--- config.mk ---
export PLATFORM = ihp-sg13g2
export DESIGN_NAME = optical_4x4_cfg_sched_flat
export DESIGN_NICKNAME = d
export VERILOG_FILES = /design/src/rtl/optical_4x4_cfg_sched_pkg.sv /design/src/rtl/optical_4x4_cfg_sched_if.sv /design/src/rtl/optical_perm_fill.sv /design/src/rtl/optical_4x4_cfg_sched.sv /design/src/flat_wrapper.sv
export SDC_FILE = /design/constraint.sdc
export NUM_CORES = 1
export LEC_CHECK = 0
export BUFFER_PORTS_ARGS = -buffer_cell sg13g2_buf_2
export CORE_MARGIN = 20
export CORE_UTILIZATION = 35
export CTS_BUF_LIST = sg13g2_buf_2
export DETAILED_ROUTE_END_ITERATION = 6
export SETUP_SLACK_MARGIN = 0.15
export SLEW_MARGIN = 20
export SYNTH_ARGS = -nofsm -noshare
export SYNTH_HDL_FRONTEND = slang
export SYNTH_SLANG_ARGS = --single-unit
--- constraint.sdc ---
create_clock -name i_clk -period 1.44 [get_ports i_clk]
set_input_delay 0.216 -clock i_clk [delete_from_list [all_inputs] [get_ports i_clk]]
set_output_delay 0.216 -clock i_clk [all_outputs]
set_load 0.1 [all_outputs]
--- src/rtl/optical_4x4_cfg_sched_pkg.sv ---
// Shared definitions for the 4x4 optical switch configuration scheduler:
// FSM state encoding, 2x2 element bar/cross constants and port/destination widths.
package optical_4x4_cfg_sched_pkg;

  localparam int unsigned NUM_PORTS = 4;
  localparam int unsigned DST_W     = 2;
  localparam int unsigned PERM_W    = NUM_PORTS * DST_W;
  localparam int unsigned CTRL_W    = 6;
  localparam int unsigned CNT_W     = 8;

  // 2x2 element drive values
  localparam logic BAR   = 1'b0;
  localparam logic CROSS = 1'b1;

  typedef enum logic [2:0] {
    S_IDLE     = 3'd0,
    S_COLLECT  = 3'd1,
    S_CHECK    = 3'd2,
    S_ISSUE    = 3'd3,
    S_WAIT_GNT = 3'd4,
    S_SETTLE   = 3'd5,
    S_DONE     = 3'd6
  } state_e;

endpackage

--- src/rtl/optical_4x4_cfg_sched_if.sv ---
// Request/grant bus of the configuration scheduler.
// master: request source + grant stage (drives i_*), slave: scheduler (drives o_*).
//   i_port_req/i_port_dst   per-port request strobe and destination
//   o_port_ack/o_port_nack  per-port accept/reject pulses
//   o_4x4_req/o_4x4_valid   permutation to the grant stage
//   i_switch_grant/i_grant_valid  bar/cross vector back from the grant stage
//   o_switch_ctrl           drive to the six 2x2 elements
//   o_config_end, o_busy    round status
interface optical_4x4_cfg_sched_if;
  import optical_4x4_cfg_sched_pkg::*;

  logic [NUM_PORTS-1:0] i_port_req;
  logic [PERM_W-1:0]    i_port_dst;
  logic [NUM_PORTS-1:0] o_port_ack;
  logic [NUM_PORTS-1:0] o_port_nack;
  logic [PERM_W-1:0]    o_4x4_req;
  logic                 o_4x4_valid;
  logic [CTRL_W-1:0]    i_switch_grant;
  logic                 i_grant_valid;
  logic [CTRL_W-1:0]    o_switch_ctrl;
  logic                 o_config_end;
  logic                 o_busy;

  modport master (
    output i_port_req, i_port_dst, i_switch_grant, i_grant_valid,
    input  o_port_ack, o_port_nack, o_4x4_req, o_4x4_valid,
           o_switch_ctrl, o_config_end, o_busy
  );

  modport slave (
    input  i_port_req, i_port_dst, i_switch_grant, i_grant_valid,
    output o_port_ack, o_port_nack, o_4x4_req, o_4x4_valid,
           o_switch_ctrl, o_config_end, o_busy
  );

endinterface

--- src/rtl/optical_perm_fill.sv ---
// Combinational conflict resolution and fill for one scheduling round.
//   dst_in : per-port requested destination, port n at [2n+1:2n]
//   pend   : per-port pending mask
//   perm   : resulting legal permutation
//   lose   : pending ports that lost a destination conflict
module optical_perm_fill
  import optical_4x4_cfg_sched_pkg::*;
(
  input  logic [PERM_W-1:0]    dst_in,
  input  logic [NUM_PORTS-1:0] pend,
  output logic [PERM_W-1:0]    perm,
  output logic [NUM_PORTS-1:0] lose
);

  logic [NUM_PORTS-1:0] keep;
  logic [NUM_PORTS-1:0] used;
  logic                 found;

  // Lowest-index pending port keeps a contested destination; the rest are filled
  // in ascending port order with the lowest destination nobody kept.
  always_comb begin
    lose  = '0;
    perm  = dst_in;
    used  = '0;
    found = 1'b0;
    for (int n = 1; n < NUM_PORTS; n++) begin
      for (int m = 0; m < n; m++) begin
        if (pend[n] && pend[m] &&
            (dst_in[m*DST_W +: DST_W] == dst_in[n*DST_W +: DST_W])) begin
          lose[n] = 1'b1;
        end
      end
    end
    keep = pend & ~lose;
    for (int n = 0; n < NUM_PORTS; n++) begin
      if (keep[n]) used[dst_in[n*DST_W +: DST_W]] = 1'b1;
    end
    for (int n = 0; n < NUM_PORTS; n++) begin
      if (!keep[n]) begin
        found = 1'b0;
        for (int d = 0; d < NUM_PORTS; d++) begin
          if (!found && !used[d]) begin
            perm[n*DST_W +: DST_W] = DST_W'(d);
            used[d]                = 1'b1;
            found                  = 1'b1;
          end
        end
      end
    end
  end

endmodule

--- src/rtl/optical_4x4_cfg_sched.sv ---
// Configuration scheduler for a 4x4 optical switch built from six 2x2 elements.
// Collects per-port destination requests, resolves them into a permutation,
// hands it to the grant stage, applies the returned bar/cross vector and waits
// for the elements to settle.
//   i_clk, i_rst : clock, asynchronous active-high reset
//   bus          : optical_4x4_cfg_sched_if.slave (request/grant bus)
// Optional build macro OPT_SCHED_TIMEOUT_EN: collection also ends P_COLLECT_TO
// cycles after it started, with unrequested ports filled.
module optical_4x4_cfg_sched
  import optical_4x4_cfg_sched_pkg::*;
#(
  parameter int unsigned P_SETTLE_CYC = 16,
  parameter int unsigned P_COLLECT_TO = 32
) (
  input  logic                           i_clk,
  input  logic                           i_rst,
  optical_4x4_cfg_sched_if.slave         bus
);

  state_e               state_q, state_d;
  logic [NUM_PORTS-1:0] pend_q, pend_d;
  logic [PERM_W-1:0]    dst_q, dst_d;
  logic [CNT_W-1:0]     cnt_q, cnt_d;
  logic [NUM_PORTS-1:0] ack_q, ack_d, nack_q, nack_d;
  logic [PERM_W-1:0]    req4_q, req4_d;
  logic                 valid_q, valid_d, end_q, end_d, busy_q, busy_d;
  logic [CTRL_W-1:0]    ctrl_q, ctrl_d;
  logic [PERM_W-1:0]    perm_c;
  logic [NUM_PORTS-1:0] lose_c;
  logic                 accepting_c;
  logic                 collect_exit_c;

  optical_perm_fill u_fill (
    .dst_in (dst_q),
    .pend   (pend_q),
    .perm   (perm_c),
    .lose   (lose_c)
  );

  assign accepting_c = (state_q == S_IDLE) || (state_q == S_COLLECT);

`ifdef OPT_SCHED_TIMEOUT_EN
  localparam int unsigned TO_W = $clog2(P_COLLECT_TO + 1);
  logic [TO_W-1:0] to_cnt_q;

  // Counts cycles spent in COLLECT since entry
  always_ff @(posedge i_clk or posedge i_rst) begin
    if (i_rst)                    to_cnt_q <= '0;
    else if (state_q == S_COLLECT) to_cnt_q <= to_cnt_q + TO_W'(1);
    else                          to_cnt_q <= '0;
  end

  assign collect_exit_c = (&pend_q) ||
                          ((to_cnt_q == TO_W'(P_COLLECT_TO - 1)) && (|pend_q));
`else
  assign collect_exit_c = &pend_q;
`endif

  // State register
  always_ff @(posedge i_clk or posedge i_rst) begin
    if (i_rst) state_q <= S_IDLE;
    else       state_q <= state_d;
  end

  // Next-state logic
  always_comb begin
    state_d = state_q;
    case (state_q)
      S_IDLE:     if (|bus.i_port_req) state_d = S_COLLECT;
      S_COLLECT:  if (collect_exit_c)  state_d = S_CHECK;
      S_CHECK:    state_d = S_ISSUE;
      S_ISSUE:    state_d = S_WAIT_GNT;
      S_WAIT_GNT: if (bus.i_grant_valid) state_d = S_SETTLE;
      S_SETTLE:   if (cnt_q == CNT_W'(P_SETTLE_CYC - 1)) state_d = S_DONE;
      S_DONE:     state_d = S_IDLE;
      default:    state_d = S_IDLE;
    endcase
  end

  // Next values of datapath and output registers
  always_comb begin
    pend_d  = pend_q;
    dst_d   = dst_q;
    cnt_d   = '0;
    ack_d   = '0;
    nack_d  = '0;
    req4_d  = req4_q;
    valid_d = 1'b0;
    ctrl_d  = ctrl_q;
    end_d   = (state_d == S_DONE);
    busy_d  = (state_d != S_IDLE) && (state_d != S_COLLECT);

    if (accepting_c) begin
      ack_d  = bus.i_port_req;
      pend_d = pend_q | bus.i_port_req;
      for (int n = 0; n < NUM_PORTS; n++) begin
        if (bus.i_port_req[n]) dst_d[n*DST_W +: DST_W] = bus.i_port_dst[n*DST_W +: DST_W];
      end
    end else begin
      nack_d = bus.i_port_req;
    end

    case (state_q)
      S_CHECK: begin
        nack_d  = nack_d | lose_c;
        pend_d  = pend_q & ~lose_c;
        req4_d  = perm_c;
        valid_d = 1'b1;
      end
      S_WAIT_GNT: if (bus.i_grant_valid) ctrl_d = bus.i_switch_grant;
      S_SETTLE:   cnt_d = cnt_q + CNT_W'(1);
      S_DONE:     pend_d = '0;
      default:    ;
    endcase
  end

  // Datapath and output registers
  always_ff @(posedge i_clk or posedge i_rst) begin
    if (i_rst) begin
      pend_q  <= '0;
      dst_q   <= '0;
      cnt_q   <= '0;
      ack_q   <= '0;
      nack_q  <= '0;
      req4_q  <= '0;
      valid_q <= 1'b0;
      ctrl_q  <= {CTRL_W{BAR}};
      end_q   <= 1'b0;
      busy_q  <= 1'b0;
    end else begin
      pend_q  <= pend_d;
      dst_q   <= dst_d;
      cnt_q   <= cnt_d;
      ack_q   <= ack_d;
      nack_q  <= nack_d;
      req4_q  <= req4_d;
      valid_q <= valid_d;
      ctrl_q  <= ctrl_d;
      end_q   <= end_d;
      busy_q  <= busy_d;
    end
  end

  assign bus.o_port_ack    = ack_q;
  assign bus.o_port_nack   = nack_q;
  assign bus.o_4x4_req     = req4_q;
  assign bus.o_4x4_valid   = valid_q;
  assign bus.o_switch_ctrl = ctrl_q;
  assign bus.o_config_end  = end_q;
  assign bus.o_busy        = busy_q;

endmodule
--- src/flat_wrapper.sv ---
// flat-port wrapper written by rule: the top's interface ports become plain ports
module optical_4x4_cfg_sched_flat import optical_4x4_cfg_sched_pkg::*;
#(
  parameter int unsigned P_SETTLE_CYC = 16,
  parameter int unsigned P_COLLECT_TO = 32
)
  (i_clk, i_rst, bus_i_port_req, bus_i_port_dst, bus_i_switch_grant, bus_i_grant_valid, bus_o_port_ack, bus_o_port_nack, bus_o_4x4_req, bus_o_4x4_valid, bus_o_switch_ctrl, bus_o_config_end, bus_o_busy);
  optical_4x4_cfg_sched_if bus_i ();
  input  logic i_clk;
  input  logic i_rst;
  input wire logic [$bits(bus_i.i_port_req)-1:0] bus_i_port_req;
  input wire logic [$bits(bus_i.i_port_dst)-1:0] bus_i_port_dst;
  input wire logic [$bits(bus_i.i_switch_grant)-1:0] bus_i_switch_grant;
  input wire logic [$bits(bus_i.i_grant_valid)-1:0] bus_i_grant_valid;
  output wire logic [$bits(bus_i.o_port_ack)-1:0] bus_o_port_ack;
  output wire logic [$bits(bus_i.o_port_nack)-1:0] bus_o_port_nack;
  output wire logic [$bits(bus_i.o_4x4_req)-1:0] bus_o_4x4_req;
  output wire logic [$bits(bus_i.o_4x4_valid)-1:0] bus_o_4x4_valid;
  output wire logic [$bits(bus_i.o_switch_ctrl)-1:0] bus_o_switch_ctrl;
  output wire logic [$bits(bus_i.o_config_end)-1:0] bus_o_config_end;
  output wire logic [$bits(bus_i.o_busy)-1:0] bus_o_busy;
  assign bus_i.i_port_req = bus_i_port_req;
  assign bus_i.i_port_dst = bus_i_port_dst;
  assign bus_i.i_switch_grant = bus_i_switch_grant;
  assign bus_i.i_grant_valid = bus_i_grant_valid;
  assign bus_o_port_ack = bus_i.o_port_ack;
  assign bus_o_port_nack = bus_i.o_port_nack;
  assign bus_o_4x4_req = bus_i.o_4x4_req;
  assign bus_o_4x4_valid = bus_i.o_4x4_valid;
  assign bus_o_switch_ctrl = bus_i.o_switch_ctrl;
  assign bus_o_config_end = bus_i.o_config_end;
  assign bus_o_busy = bus_i.o_busy;
  optical_4x4_cfg_sched #(.P_SETTLE_CYC(P_SETTLE_CYC), .P_COLLECT_TO(P_COLLECT_TO)) u_core (.i_clk(i_clk), .i_rst(i_rst), .bus(bus_i));
endmodule
**After elaboration in Yosys (flattened, before gate mapping)**

Index checks and enable logic that the tools add are counted.

- Register bits: 48
- Memories kept: 0
- Latch bits: 0
- Memory bits (writable): 0
- Logic and storage cells: 195
- Output and inout port bits: 25
- ROM bits: 0

- Order comparisons: 8
- Multiplexer cells: 86
- Add/subtract/negate cells: 1
- Multipliers: 0
- Shift operators: 0
- Equal/unequal tests: 15
- Div/mod/pow operators: 0
- Bitwise logic cells: 7
- Reductions and logical operators: 64

Operators by type and width:

| operator | number |
|---|---|
| $mux W1 | 44 |
| $mux W4 | 11 |
| $mux W2 | 20 |
| $logic_and A1 B1 Y1 | 29 |
| $logic_not A1 Y1 | 24 |
| $or A4 B4 Y4 | 5 |
| $pmux W3 S6 | 1 |
| $eq A2 B2 Y1 | 6 |
| $eq A3 B3 Y1 const B | 4 |
| $lt A2 B3 Y1 const B | 4 |
| $mux W3 | 4 |
| $reduce_and A2 Y1 | 5 |
| $add A8 B1 Y8 const B | 1 |
| $demux W1 S2 | 4 |
| $eq A8 B4 Y1 const B | 1 |
| $ge A2 B1 Y1 const B | 4 |
| $mux W8 | 1 |
| $pmux W4 S2 | 1 |
| $eq A3 B2 Y1 const B | 2 |
| $reduce_bool A3 Y1 | 2 |
| $and A4 B4 Y4 | 1 |
| $not A4 Y4 | 1 |
| $reduce_and A4 Y1 | 1 |
| $reduce_or A4 Y1 | 1 |
| 4 further kinds | 4 |

**Longest topological paths before layout**

Gate-level depths: netlist of the first run.

- Depth after elaboration: 70
- Gate-level depth with buffers: 9
- Depth with buffers taken out: 8

**Cells and area by module**

A second synthesis of the first run with hierarchy kept.

- Cells, all modules: 292
- Area total of the unflattened synthesis: 5,148.9 um^2

By module, submodules not included:

| module | instances | area an instance (um^2) | cells each |
|---|---|---|---|
| optical_4x4_cfg_sched | 1 | 3,635.9 | 156 |
| optical_perm_fill | 1 | 1,513.0 | 136 |

**Worst setup path after synthesis of the first run**

No wires, ideal clock.

- Kind: register to register
- From: reg u_core.dst_q[6]
- To: reg u_core.req4_q[6], in the netlist u_core.bus.o_4x4_req[6]
- Cell stages (with the launch flop): 10
- Data arrival time: 1,460 ps
- Period minus slack after synthesis: 1,588 ps
- Setup time: 128 ps
- Path slack: -148 ps
- Required time: 1,312 ps
- Path buffers: 1
- Path through: dfrbpq_1 buf_16 xnor2_1 nand3_1 and2_1 a221oi_1 nand4_1 a221oi_1 a221oi_1 a22oi_1

- Cells in the longest elaborated chain, start to end: 34

Ends and longest elaborated chain:

| item | RTL line | RTL |
|---|---|---|
| start, declared | optical_4x4_cfg_sched.sv:22 | `logic [PERM_W-1:0] dst_q, dst_d;` |
| start signal, assigned | optical_4x4_cfg_sched.sv:132 | `dst_q <= dst_d;` |
| parallel branches: the longest is 33 deep, another holds $lt A2 B3 Y1 | -- |  |
| $mux W2 (*) | optical_perm_fill.sv:39 | `if (!keep[n]) begin` |
| end signal, assigned | optical_4x4_cfg_sched.sv:136 | `req4_q <= req4_d;` |
| end, declared | optical_4x4_cfg_sched.sv:25 | `logic [PERM_W-1:0] req4_q, req4_d;` |

Mark *: on every way between the ends. The select of a mux whose other input is x is not followed.
A chain may end at the register's enable or synchronous reset.

**Worst setup path in the final report of the first run**

- From: reg u_core.dst_q[6]
- To: reg u_core.req4_q[2], in the netlist u_core.bus.o_4x4_req[2]

- Cells in the longest elaborated chain, start to end: 26

Ends and longest elaborated chain:

| item | RTL line | RTL |
|---|---|---|
| parallel branches: the longest is 7 deep, another holds $lt A2 B3 Y1 | -- |  |
| $mux W4 (*) | optical_perm_fill.sv:36 | `if (keep[n]) used[dst_in[n*DST_W +: DST_W]] = 1'b1;` |
| $mux W1 | optical_perm_fill.sv:42 | `if (!found && !used[d]) begin` |
| $mux W1 | optical_perm_fill.sv:39 |  |
| $logic_not A1 Y1 | optical_perm_fill.sv:42 |  |
| $logic_and A1 B1 Y1 | optical_perm_fill.sv:42 |  |
| $mux W1 | optical_perm_fill.sv:42 |  |
| $mux W4 (*) | optical_perm_fill.sv:39 |  |
| [4 not listed] | -- |  |
| $logic_not A1 Y1 | optical_perm_fill.sv:42 |  |
| $logic_and A1 B1 Y1 | optical_perm_fill.sv:42 |  |
| $mux W1 | optical_perm_fill.sv:42 |  |
| $mux W1 or $mux W4 (tied branches) | optical_perm_fill.sv:39 |  |
| $logic_not A1 Y1 | optical_perm_fill.sv:42 |  |
| $logic_and A1 B1 Y1 | optical_perm_fill.sv:42 |  |
| $mux W2 (*) | optical_perm_fill.sv:42 |  |
| $mux W2 (*) | optical_perm_fill.sv:39 |  |

Marks and branches as above.

==> impl_metrics.py, run 1 <==
metrics = {
    "route": {
        "wl_metal2_um": 6328,
        "drc_errors": 0,
        "drt-pass1-iter-count": 4,
        "wl_metal3_um": 4837,
        "ant_nets": 0,
        "routed.top_layer": "Metal4",
        "wl_metal4_um": 393,
        "via_per_inst": 5.859,
        "dr_total_vias": 2830,
        "wl_um": 11560,
        "routedWlPerCell_um": 23.93,
        "drtIter0Drc": 103,
    },
    "cells_and_area": {
        "multi_input_area_mm2": 0.002518,
        "post_layout_nonfiller_instances": 483,
        "final.fill_count": 881,
        "regArea_mm2": 0.002370,
        "nets": 499,
        "layout-drive-gt1-share_pct": 22.15,
        "syn_to_final_growth_pct": 25.22,
        "antenna_cells": 0,
        "utilization_pct": 45.58,
    },
    "cts": {
        "clkLatencyLatePin_ns": 0.27,
        "cts_buffer_depth": 2,
        "cts_made_buffers": 9,
        "cts_root_buffer": "buf_2",
        "cts_sinks": 48,
        "cts.htree.levels": 3,
        "cts_tree": "done",
        "path_clk_slew_ns": 0.09,
    },
    "die": {
        "tapCellCount": 0,
        "die_y_um": 161.7,
        "num_rows": 31,
        "ios": 46,
        "start_util_pct": 36.40,
        "die_w_um": 161.7,
        "die_area_mm2": 0.02613,
        "core_area_mm2": 0.01423,
    },
    "synthesis": {
        "ys_seq_elements": 48,
        "synth.net_count": 339,
        "syn_area_mm2": 0.005180,
        "yosys_warnings": 1,
        "synth_area_leaders": "dfrbpq_1 45%, mux2_1 6.3%, o21ai_1 5.1%",
        "ys_types": 31,
        "ys_seq_area_share_pct": 45.40,
        "yosysTopAreaCellShare_pct": 45.40,
        "synth_cells": 318,
        "syn_area_per_cell_um2": 16.29,
        "synth_area_leader_cell": "dfrbpq_1",
    },
    "placed_design": {
        "gp_congestion": 0.4979,
        "dp_cells": 452,
        "dpl.hpwl_um": 9413,
        "io_buffers": 45,
    },
    "worst_setup_path": {
        "max_stage_delay_ns": 0.25,
        "r2r_cells": 11,
        "cp_cell_sequence": "xnor2_1 -> a21o_1 -> buf_2 -> buf_1 -> nor4_2 -> buf_2 -> nor2_2 -> mux2_1 -> o21ai_1 -> o21ai_1 -> mux2_1",
        "cp-start-kind": "register",
        "cp_num_cells": 11,
        "end_kind": "register",
        "rrSetupSlack_ns": -0.18,
        "cp.required_ns": 1.59,
        "r2r_end": "u_core.bus.o_4x4_req[2]",
        "critPathMaxFanout": 6,
        "startpoint": "u_core.dst_q[6]",
        "crit_family": "compound AO/OA/AOI/OAI gates",
        "critical-path-slowest-cell": "dfrbpq_2",
        "worstPathArrival_ns": 1.77,
        "critical_path_class": "register to register",
        "path_buf_inv": 3,
        "reg2reg_from": "u_core.dst_q[6]",
    },
    "grt": {
        "grt_max_degree": 9,
        "grt_usage_pct": 5.991,
        "grt_pass1_vias": 2858,
        "grt_overflow": 0,
        "grt_pass1_wl_um": 17950,
        "antenna_found_initial": 0,
    },
    "sta": {
        "finalHoldViolations": 0,
        "finalCriticalPeriod_ns": 1.616,
        "drv_fanout": 0,
        "slew-limit-headroom_pct": 90.38,
        "fmax_ghz": 0.6187,
        "setup_violations": 6,
        "worst_slack_ns": -0.1763,
        "timing.final.crit_share_pct": 112.2,
        "skew_ns": 0.01630,
        "rsz0062_at_grt": "yes",
        "tightest_slew_ns": 0.2412,
        "maxSlewViolCount": 0,
    },
    "worst_hold_path": {
        "hold_start": "bus_i_port_dst[2]",
        "hp-class": "primary input to register",
        "whs_path_depth": 2,
        "holdPathEnd": "u_core.dst_q[2]",
    },
    "job": {
        "maxCapViolCount": 0,
    },
    "status": {
        "violations": "setup timing",
        "status": "finished, violations left",
    },
}
[stage by stage]
step	setup TNS, ns	setup WS (ns)	cell area, um^2	hold WS, ns
6_report	-0.8205	-0.1763	6486	0.1344
5_1_grt	-1.686	-0.2889	6486	0.08711
4_1_cts	-0.4800	-0.1287	6396	0.1143
3_5_place_dp	-0.8208	-0.2190	6173	0.2785
3_3_place_gp	-0.4390	-0.1226	6173	0.2736
2_1_floorplan	-0.2981	-0.1148	5196	0.2713
[flip-flops by register name, indices dropped and copies added (netlist names)]
signal and cells:
u_core.pend_q 4, u_core.state_q 3, u_core.bus.o_port_nack 4, u_core.bus.o_4x4_valid 1, u_core.dst_q 8, u_core.bus.o_port_ack 4
u_core.bus.o_switch_ctrl 6, u_core.bus.o_4x4_req 8, u_core.bus.o_busy 1, u_core.bus.o_config_end 1, u_core.cnt_q 8
[cell families (layout without fill, tap and decap cells)]
group                  count (synthesis)  count (layout)  synth area share, %
AND/OR/NAND/NOR                      129             129                22.17
AO/OA/AOI/OAI                         66              66                13.20
flip-flops                            48              48                45.40
buffers and inverters                 36             201                6.936
XOR/XNOR                              20              20                5.605
multiplexers                          19              19                6.690
[cell usage in the layout (no fill, tap or decap), drive strengths merged]
| master | synthesis | routed |
|---|---|---|
| a21o | 4 | 4 |
| a21oi | 14 | 14 |
| a221oi | 10 | 10 |
| a22oi | 9 | 9 |
| and2 | 6 | 6 |
| and3 | 4 | 4 |
| and4 | 1 | 1 |
| buf | 17 | 182 |
| dfrbpq | 48 | 48 |
| inv | 19 | 19 |
| mux2 | 19 | 19 |
| nand2 | 27 | 27 |
| nand2b | 7 | 7 |
| nand3 | 20 | 20 |
| nand4 | 10 | 10 |
| nor2 | 24 | 24 |
| nor2b | 9 | 9 |
| nor3 | 7 | 7 |
| nor4 | 9 | 9 |
| o21ai | 29 | 29 |
| or2 | 3 | 3 |
| or3 | 1 | 1 |
| or4 | 1 | 1 |
| xnor2 | 15 | 15 |
| xor2 | 5 | 5 |
[area by class of cell]
type | count | share of cell area, %
Sequential cell | 48 | 36.53
Clock buffer | 16 | 2.238
Timing Repair Buffer | 166 | 20.81
Multi-Input combinational cell | 234 | 38.83
Inverter | 19 | 1.594
[synth_stat cells (all sizes together)]
master,instances
or2,3
a21o,4
xor2,5
or3,1
nor2b,9
and3,4
o21ai,29
a21oi,14
inv,19
a221oi,10
buf,17
mux2,19
nand2,27
and4,1
xnor2,15
or4,1
nor3,7
a22oi,9
nand3,20
nand4,10
dfrbpq,48
nor2,24
and2,6
nor4,9
nand2b,7
[metal layers]
| layer | vias up | GRT usage (%) |
|---|---|---|
| Metal2 | 1257 | 15.51 |
| Metal5 | - | 0 |
| Metal4 | 0 | 0.1223 |
| Metal1 | 1490 | - |
| Metal3 | 83 | 9.112 |
[worst max-delay path by stage]
stage                              end  slack (ns)
3_5_place_dp   u_core.bus.o_4x4_req[2]       -0.22
3_3_place_gp   u_core.bus.o_4x4_req[2]       -0.12
6_report       u_core.bus.o_4x4_req[2]       -0.18
4_1_cts        u_core.bus.o_4x4_req[4]       -0.13
5_1_grt        u_core.bus.o_4x4_req[6]       -0.29
2_1_floorplan  u_core.bus.o_4x4_req[6]       -0.11
[repair_timing]
item,CTS,global route
hold buffers,0,0
setup buffers,7,8
gates resized for setup,12,8
endpoints found under the setup margin,8,14
pin swaps,8,17
Power of run 1 is left out: the tool's default activity adds up to more than one toggle a clock period on the data nets, which glitch-free logic cannot reach.
==> inputs of run 2 (changes only) <==
- CAP_MARGIN: not set -> 30
- CORE_ASPECT_RATIO: not set -> 1.25
- SLEW_MARGIN: 20 -> not set
==> impl_metrics.py, run 2 (same netlist as run 1, synthesis figures left out) <==
metrics = {
    "grt": {
        "grt_usage_pct": 6.366,
        "grt_overflow": 0,
        "grt_pass1_wl_um": 18790,
        "antenna_found_initial": 0,
        "grt_max_degree": 9,
        "grt_pass1_vias": 2953,
    },
    "die": {
        "die_w_um": 148.8,
        "tapCellCount": 0,
        "die_area_mm2": 0.02619,
        "core_area_mm2": 0.01435,
        "num_rows": 35,
        "ios": 46,
        "start_util_pct": 36.09,
        "die_y_um": 176.0,
    },
    "cells_and_area": {
        "nets": 505,
        "antenna_cells": 0,
        "layout-drive-gt1-share_pct": 24.13,
        "final_common_cell": "buf_1",
        "post_layout_nonfiller_instances": 489,
        "final_cell_mix": "96 x buf_1, 91 x buf_2, 38 x dfrbpq_1",
        "final.fill_count": 877,
        "syn_to_final_growth_pct": 26.58,
    },
    "worst_setup_path": {
        "critPathMaxFanout": 6,
        "cp-start-kind": "register",
        "worstPathArrival_ns": 1.75,
        "max_stage_delay_ns": 0.21,
        "cp_cell_sequence": "nor2b_2 -> buf_1 -> a221oi_1 -> nor4_2 -> a221oi_1 -> buf_2 -> nand3_1 -> a221oi_1 -> buf_2 -> a221oi_1 -> a22oi_1",
        "cp_common_cell": "a221oi_1",
        "cp.required_ns": 1.58,
        "critical-path-slowest-cell": "dfrbpq_2",
        "end_kind": "register",
        "rrSetupSlack_ns": -0.17,
        "r2r_end": "u_core.bus.o_4x4_req[6]",
        "r2r_cells": 11,
        "startpoint": "u_core.pend_q[0]",
        "critical_path_class": "register to register",
        "reg2reg_from": "u_core.pend_q[0]",
        "crit_end": "u_core.bus.o_4x4_req[6]",
    },
    "sta": {
        "skew_ns": 0.01429,
        "setup_violations": 7,
        "rsz0062_at_grt": "yes",
        "timing.final.crit_share_pct": 111.6,
        "fmax_ghz": 0.6220,
        "drv_fanout": 0,
        "finalHoldViolations": 0,
        "maxSlewViolCount": 0,
        "finalCriticalPeriod_ns": 1.608,
        "worst_slack_ns": -0.1678,
        "slew-limit-headroom_pct": 89.55,
        "tightest_slew_ns": 0.2620,
    },
    "worst_hold_path": {
        "hp-class": "primary input to register",
    },
    "placed_design": {
        "dp_cells": 453,
        "io_buffers": 45,
        "dpl.hpwl_um": 9524,
        "gp_congestion": 0.4988,
    },
    "route": {
        "wl_metal3_um": 4361,
        "wl_metal2_um": 6938,
        "routedWlPerCell_um": 24.85,
        "wl_metal4_um": 850,
        "dr_total_vias": 2994,
        "drtIter0Drc": 192,
        "drc_errors": 0,
        "ant_nets": 0,
        "wl_um": 12150,
        "drt-pass1-iter-count": 4,
        "via_per_inst": 6.123,
    },
    "cts": {
        "cts_tree": "done",
        "cts_root_buffer": "buf_2",
        "cts_buffer_depth": 2,
        "path_clk_slew_ns": 0.08,
        "cts_made_buffers": 9,
        "cts_hold_buf": 0,
        "cts.htree.levels": 3,
        "clkLatencyLatePin_ns": 0.27,
        "cts_sinks": 48,
    },
    "status": {
        "status": "finished, violations left",
        "violations": "setup timing",
    },
    "job": {
        "maxCapViolCount": 0,
    },
}
==> run 2: worst min-delay path by stage <==
| stage | to | cells past startpoint | from | slack, ns |
|---|---|---|---|---|
| final | u_core.dst_q[1] | 2 | bus_i_port_dst[1] | 0.14 |
| after global routing | u_core.dst_q[1] | 2 | bus_i_port_dst[1] | 0.09 |
| after CTS | u_core.dst_q[1] | 2 | bus_i_port_dst[1] | 0.11 |
| after detailed placement | u_core.bus.o_4x4_req[5] | 2 | u_core.bus.o_4x4_req[5] | 0.28 |
| after global placement | u_core.bus.o_4x4_req[1] | 2 | u_core.bus.o_4x4_req[1] | 0.27 |
| after floorplan | u_core.cnt_q[0] | 1 | u_core.cnt_q[0] | 0.27 |
==> run 2: final cells by class <==
| cell class | instances | area, um^2 | share of cell area, % |
|---|---|---|---|
| timing repair buffer | 172 | 1392 | 21.22 |
| multi-input combinational | 234 | 2547 | 38.85 |
| inverter | 19 | 103.4 | 1.577 |
| sequential | 48 | 2370 | 36.14 |
| clock buffer | 16 | 145.2 | 2.214 |
==> run 2: critical path: cells and delay by family (launching register included) <==
family / cells / cell delay [ns]
AND/OR/NAND/NOR: 3 / 0.29
AO/OA/AOI/OAI: 5 / 0.65
flip-flops: 1 / 0.21
buffers and inverters: 3 / 0.33
==> run 2: per-stage QoR <==
stage               hold slack, ns  area [um^2]  util, %  TNS, ns  worst slack [ns]
floorplan                   0.2713         5196        -  -0.2981           -0.1148
global placement            0.2729         6160    42.92  -0.6655           -0.1655
detailed placement          0.2770         6160    42.92  -0.8383           -0.1951
CTS                         0.1123         6450    44.94  -0.4455           -0.1280
global route               0.09394         6557    45.69   -1.526           -0.3053
finish                      0.1357         6557    45.69  -0.7029           -0.1678
==> run 2: layer usage <==
metal   vias to the layer above  GRT usage [%]  part of all wire [%]
Metal3                      148          8.334                    36
Metal2                     1343          17.72                    57
Metal4                        2         0.5802                   7.0
Metal1                     1501              -                     -
Metal5                        -              0                0.0082
==> run 2: repair_timing <==
| item | 4_1_cts | 5_1_grt |
|---|---|---|
| setup endpoints to repair | 8 | 14 |
| resized for setup | 20 | 11 |
| pin swaps | 14 | 5 |
| endpoints found under the hold margin | 0 | 0 |
| setup buffers | 11 | 9 |
Power of run 2 is left out for the same reason.
==> inputs of run 3 (changes only) <==
- PLACE_DENSITY_LB_ADDON: not set -> 0.12
==> impl_metrics.py, run 3 (same netlist as run 1, synthesis figures left out) <==
metrics = {
    "placed_design": {
        "io_buffers": 45,
        "dp_cells": 445,
        "dpl.hpwl_um": 9676,
        "gp_congestion": 0.4978,
    },
    "cts": {
        "cts_sinks": 48,
        "cts_buffer_depth": 2,
        "cts_made_buffers": 9,
        "clkLatencyLatePin_ns": 0.28,
        "cts.htree.levels": 3,
        "cts_root_buffer": "buf_2",
        "path_clk_slew_ns": 0.09,
        "cts_tree": "done",
    },
    "sta": {
        "finalCriticalPeriod_ns": 1.599,
        "timing.final.crit_share_pct": 111.0,
        "fmax_ghz": 0.6255,
        "tns_ns": -0.6508,
        "drv_fanout": 0,
        "maxSlewViolCount": 0,
        "slew-limit-headroom_pct": 90.28,
        "setup_violations": 7,
        "tightest_slew_ns": 0.2436,
        "worst_slack_ns": -0.1588,
        "finalHoldViolations": 0,
        "skew_ns": 0.01837,
        "rsz0062_at_grt": "yes",
        "holdWs_ns": 0.1209,
    },
    "route": {
        "drtIter0Drc": 226,
        "drt-pass1-iter-count": 4,
        "ant_nets": 0,
        "routedWlPerCell_um": 24.87,
        "wl_um": 12180,
        "drc_errors": 0,
        "via_per_inst": 5.863,
        "dr_total_vias": 2873,
    },
    "worst_setup_path": {
        "cp-start-kind": "register",
        "startpoint": "u_core.dst_q[4]",
        "cp.required_ns": 1.60,
        "critPathMaxFanout": 4,
        "critical_path_class": "register to register",
        "worstPathArrival_ns": 1.76,
        "reg2reg_from": "u_core.dst_q[4]",
        "end_kind": "register",
    },
    "grt": {
        "grt_pass1_vias": 2876,
        "grt_usage_pct": 6.513,
        "use_metal3_pct": 8.865,
        "globalRoutemetal2Util_pct": 18.28,
        "grt_max_degree": 9,
        "gr-max-usage-layer": "Metal2",
        "antenna_found_initial": 0,
        "grt_pass1_wl_um": 19020,
        "grt_use_metal4_pct": 0,
        "grt_overflow": 0,
    },
    "cells_and_area": {
        "utilization_pct": 46.13,
        "post_layout_nonfiller_instances": 490,
        "layout-drive-gt1-share_pct": 24.08,
        "nets": 506,
        "final_cell_mix": "97 x buf_1, 86 x buf_2, 38 x dfrbpq_1",
        "syn_to_final_growth_pct": 27.81,
        "antenna_cells": 0,
        "final_common_cell": "buf_1",
    },
    "die": {
        "core_area_mm2": 0.01435,
        "die_area_mm2": 0.02619,
        "die_y_um": 176.0,
        "num_rows": 35,
        "start_util_pct": 36.09,
        "die_w_um": 148.8,
        "ios": 46,
        "tapCellCount": 0,
    },
    "worst_hold_path": {
        "hold_start": "bus_i_port_req[0]",
        "hp-class": "primary input to register",
    },
    "job": {
        "maxCapViolCount": 0,
    },
    "status": {
        "status": "finished, violations left",
        "violations": "setup timing",
    },
}
==> run 3: cell count changes in the layout (fill, tap and decap cells not counted), moves of 2 or more <==
cell     before  now
nor2_2        2    4
a21oi_1      13   11
nor2_1       22   20
buf_2        91   86
a21oi_2       1    3
buf_8         0    4
==> run 3: through the flow <==
stage	worst slack (ns)	instance area, um^2
after floorplan	-0.1148	5196
after global placement	-0.1533	6133
after detailed placement	-0.1806	6133
after CTS	-0.1171	6499
after global routing	-0.2548	6621
final	-0.1588	6621
==> run 3: worst max-delay path: stages (launching register included) <==
cell and delay (ns):
dfrbpq_2 0.23, xor2_1 0.12, o21ai_1 0.18, nor3_2 0.09, a221oi_1 0.17, buf_2 0.12, nand3_1 0.10, a221oi_1 0.18
buf_2 0.13, a221oi_1 0.08, a22oi_1 0.08
==> run 3: what timing repair did <==
item / CTS / global route
setup buffers: 17 / 12
hold endpoints to repair: 0 / 0
hold buffers: 0 / 0
endpoints found under the setup margin: 8 / 11
pin swaps: 16 / 16
gates resized for setup: 21 / 10
==> run 3: cell type report <==
class	instances	area (um^2)
clock buffer	16	145.2
sequential	48	2370
fill	895	7731
inverter	19	103.4
timing repair buffer	173	1462
multi-input combinational	234	2540
==> run 3: path summary, 6_finish.rpt <==
kind	to	slack (ns)	cells past startpoint
min	u_core.bus.o_port_nack[0]	0.12	2
max reg2reg	u_core.bus.o_4x4_req[6]	-0.16	10
min reg2reg	u_core.bus.o_4x4_req[5]	0.30	2
max in group asynchronous	u_core.cnt_q[2]	0.79	4
max	u_core.bus.o_4x4_req[6]	-0.16	10
min in group asynchronous	u_core.pend_q[0]	0.28	2
==> run 3: layer usage <==
layer   wire, um  up-vias  part of all wire, %
Metal5         0        -                    0
Metal4       314        0                  2.6
Metal3      4531       64                   37
Metal2      7338     1309                   60
Metal1         -     1500                    -
Power of run 3 is left out for the same reason.
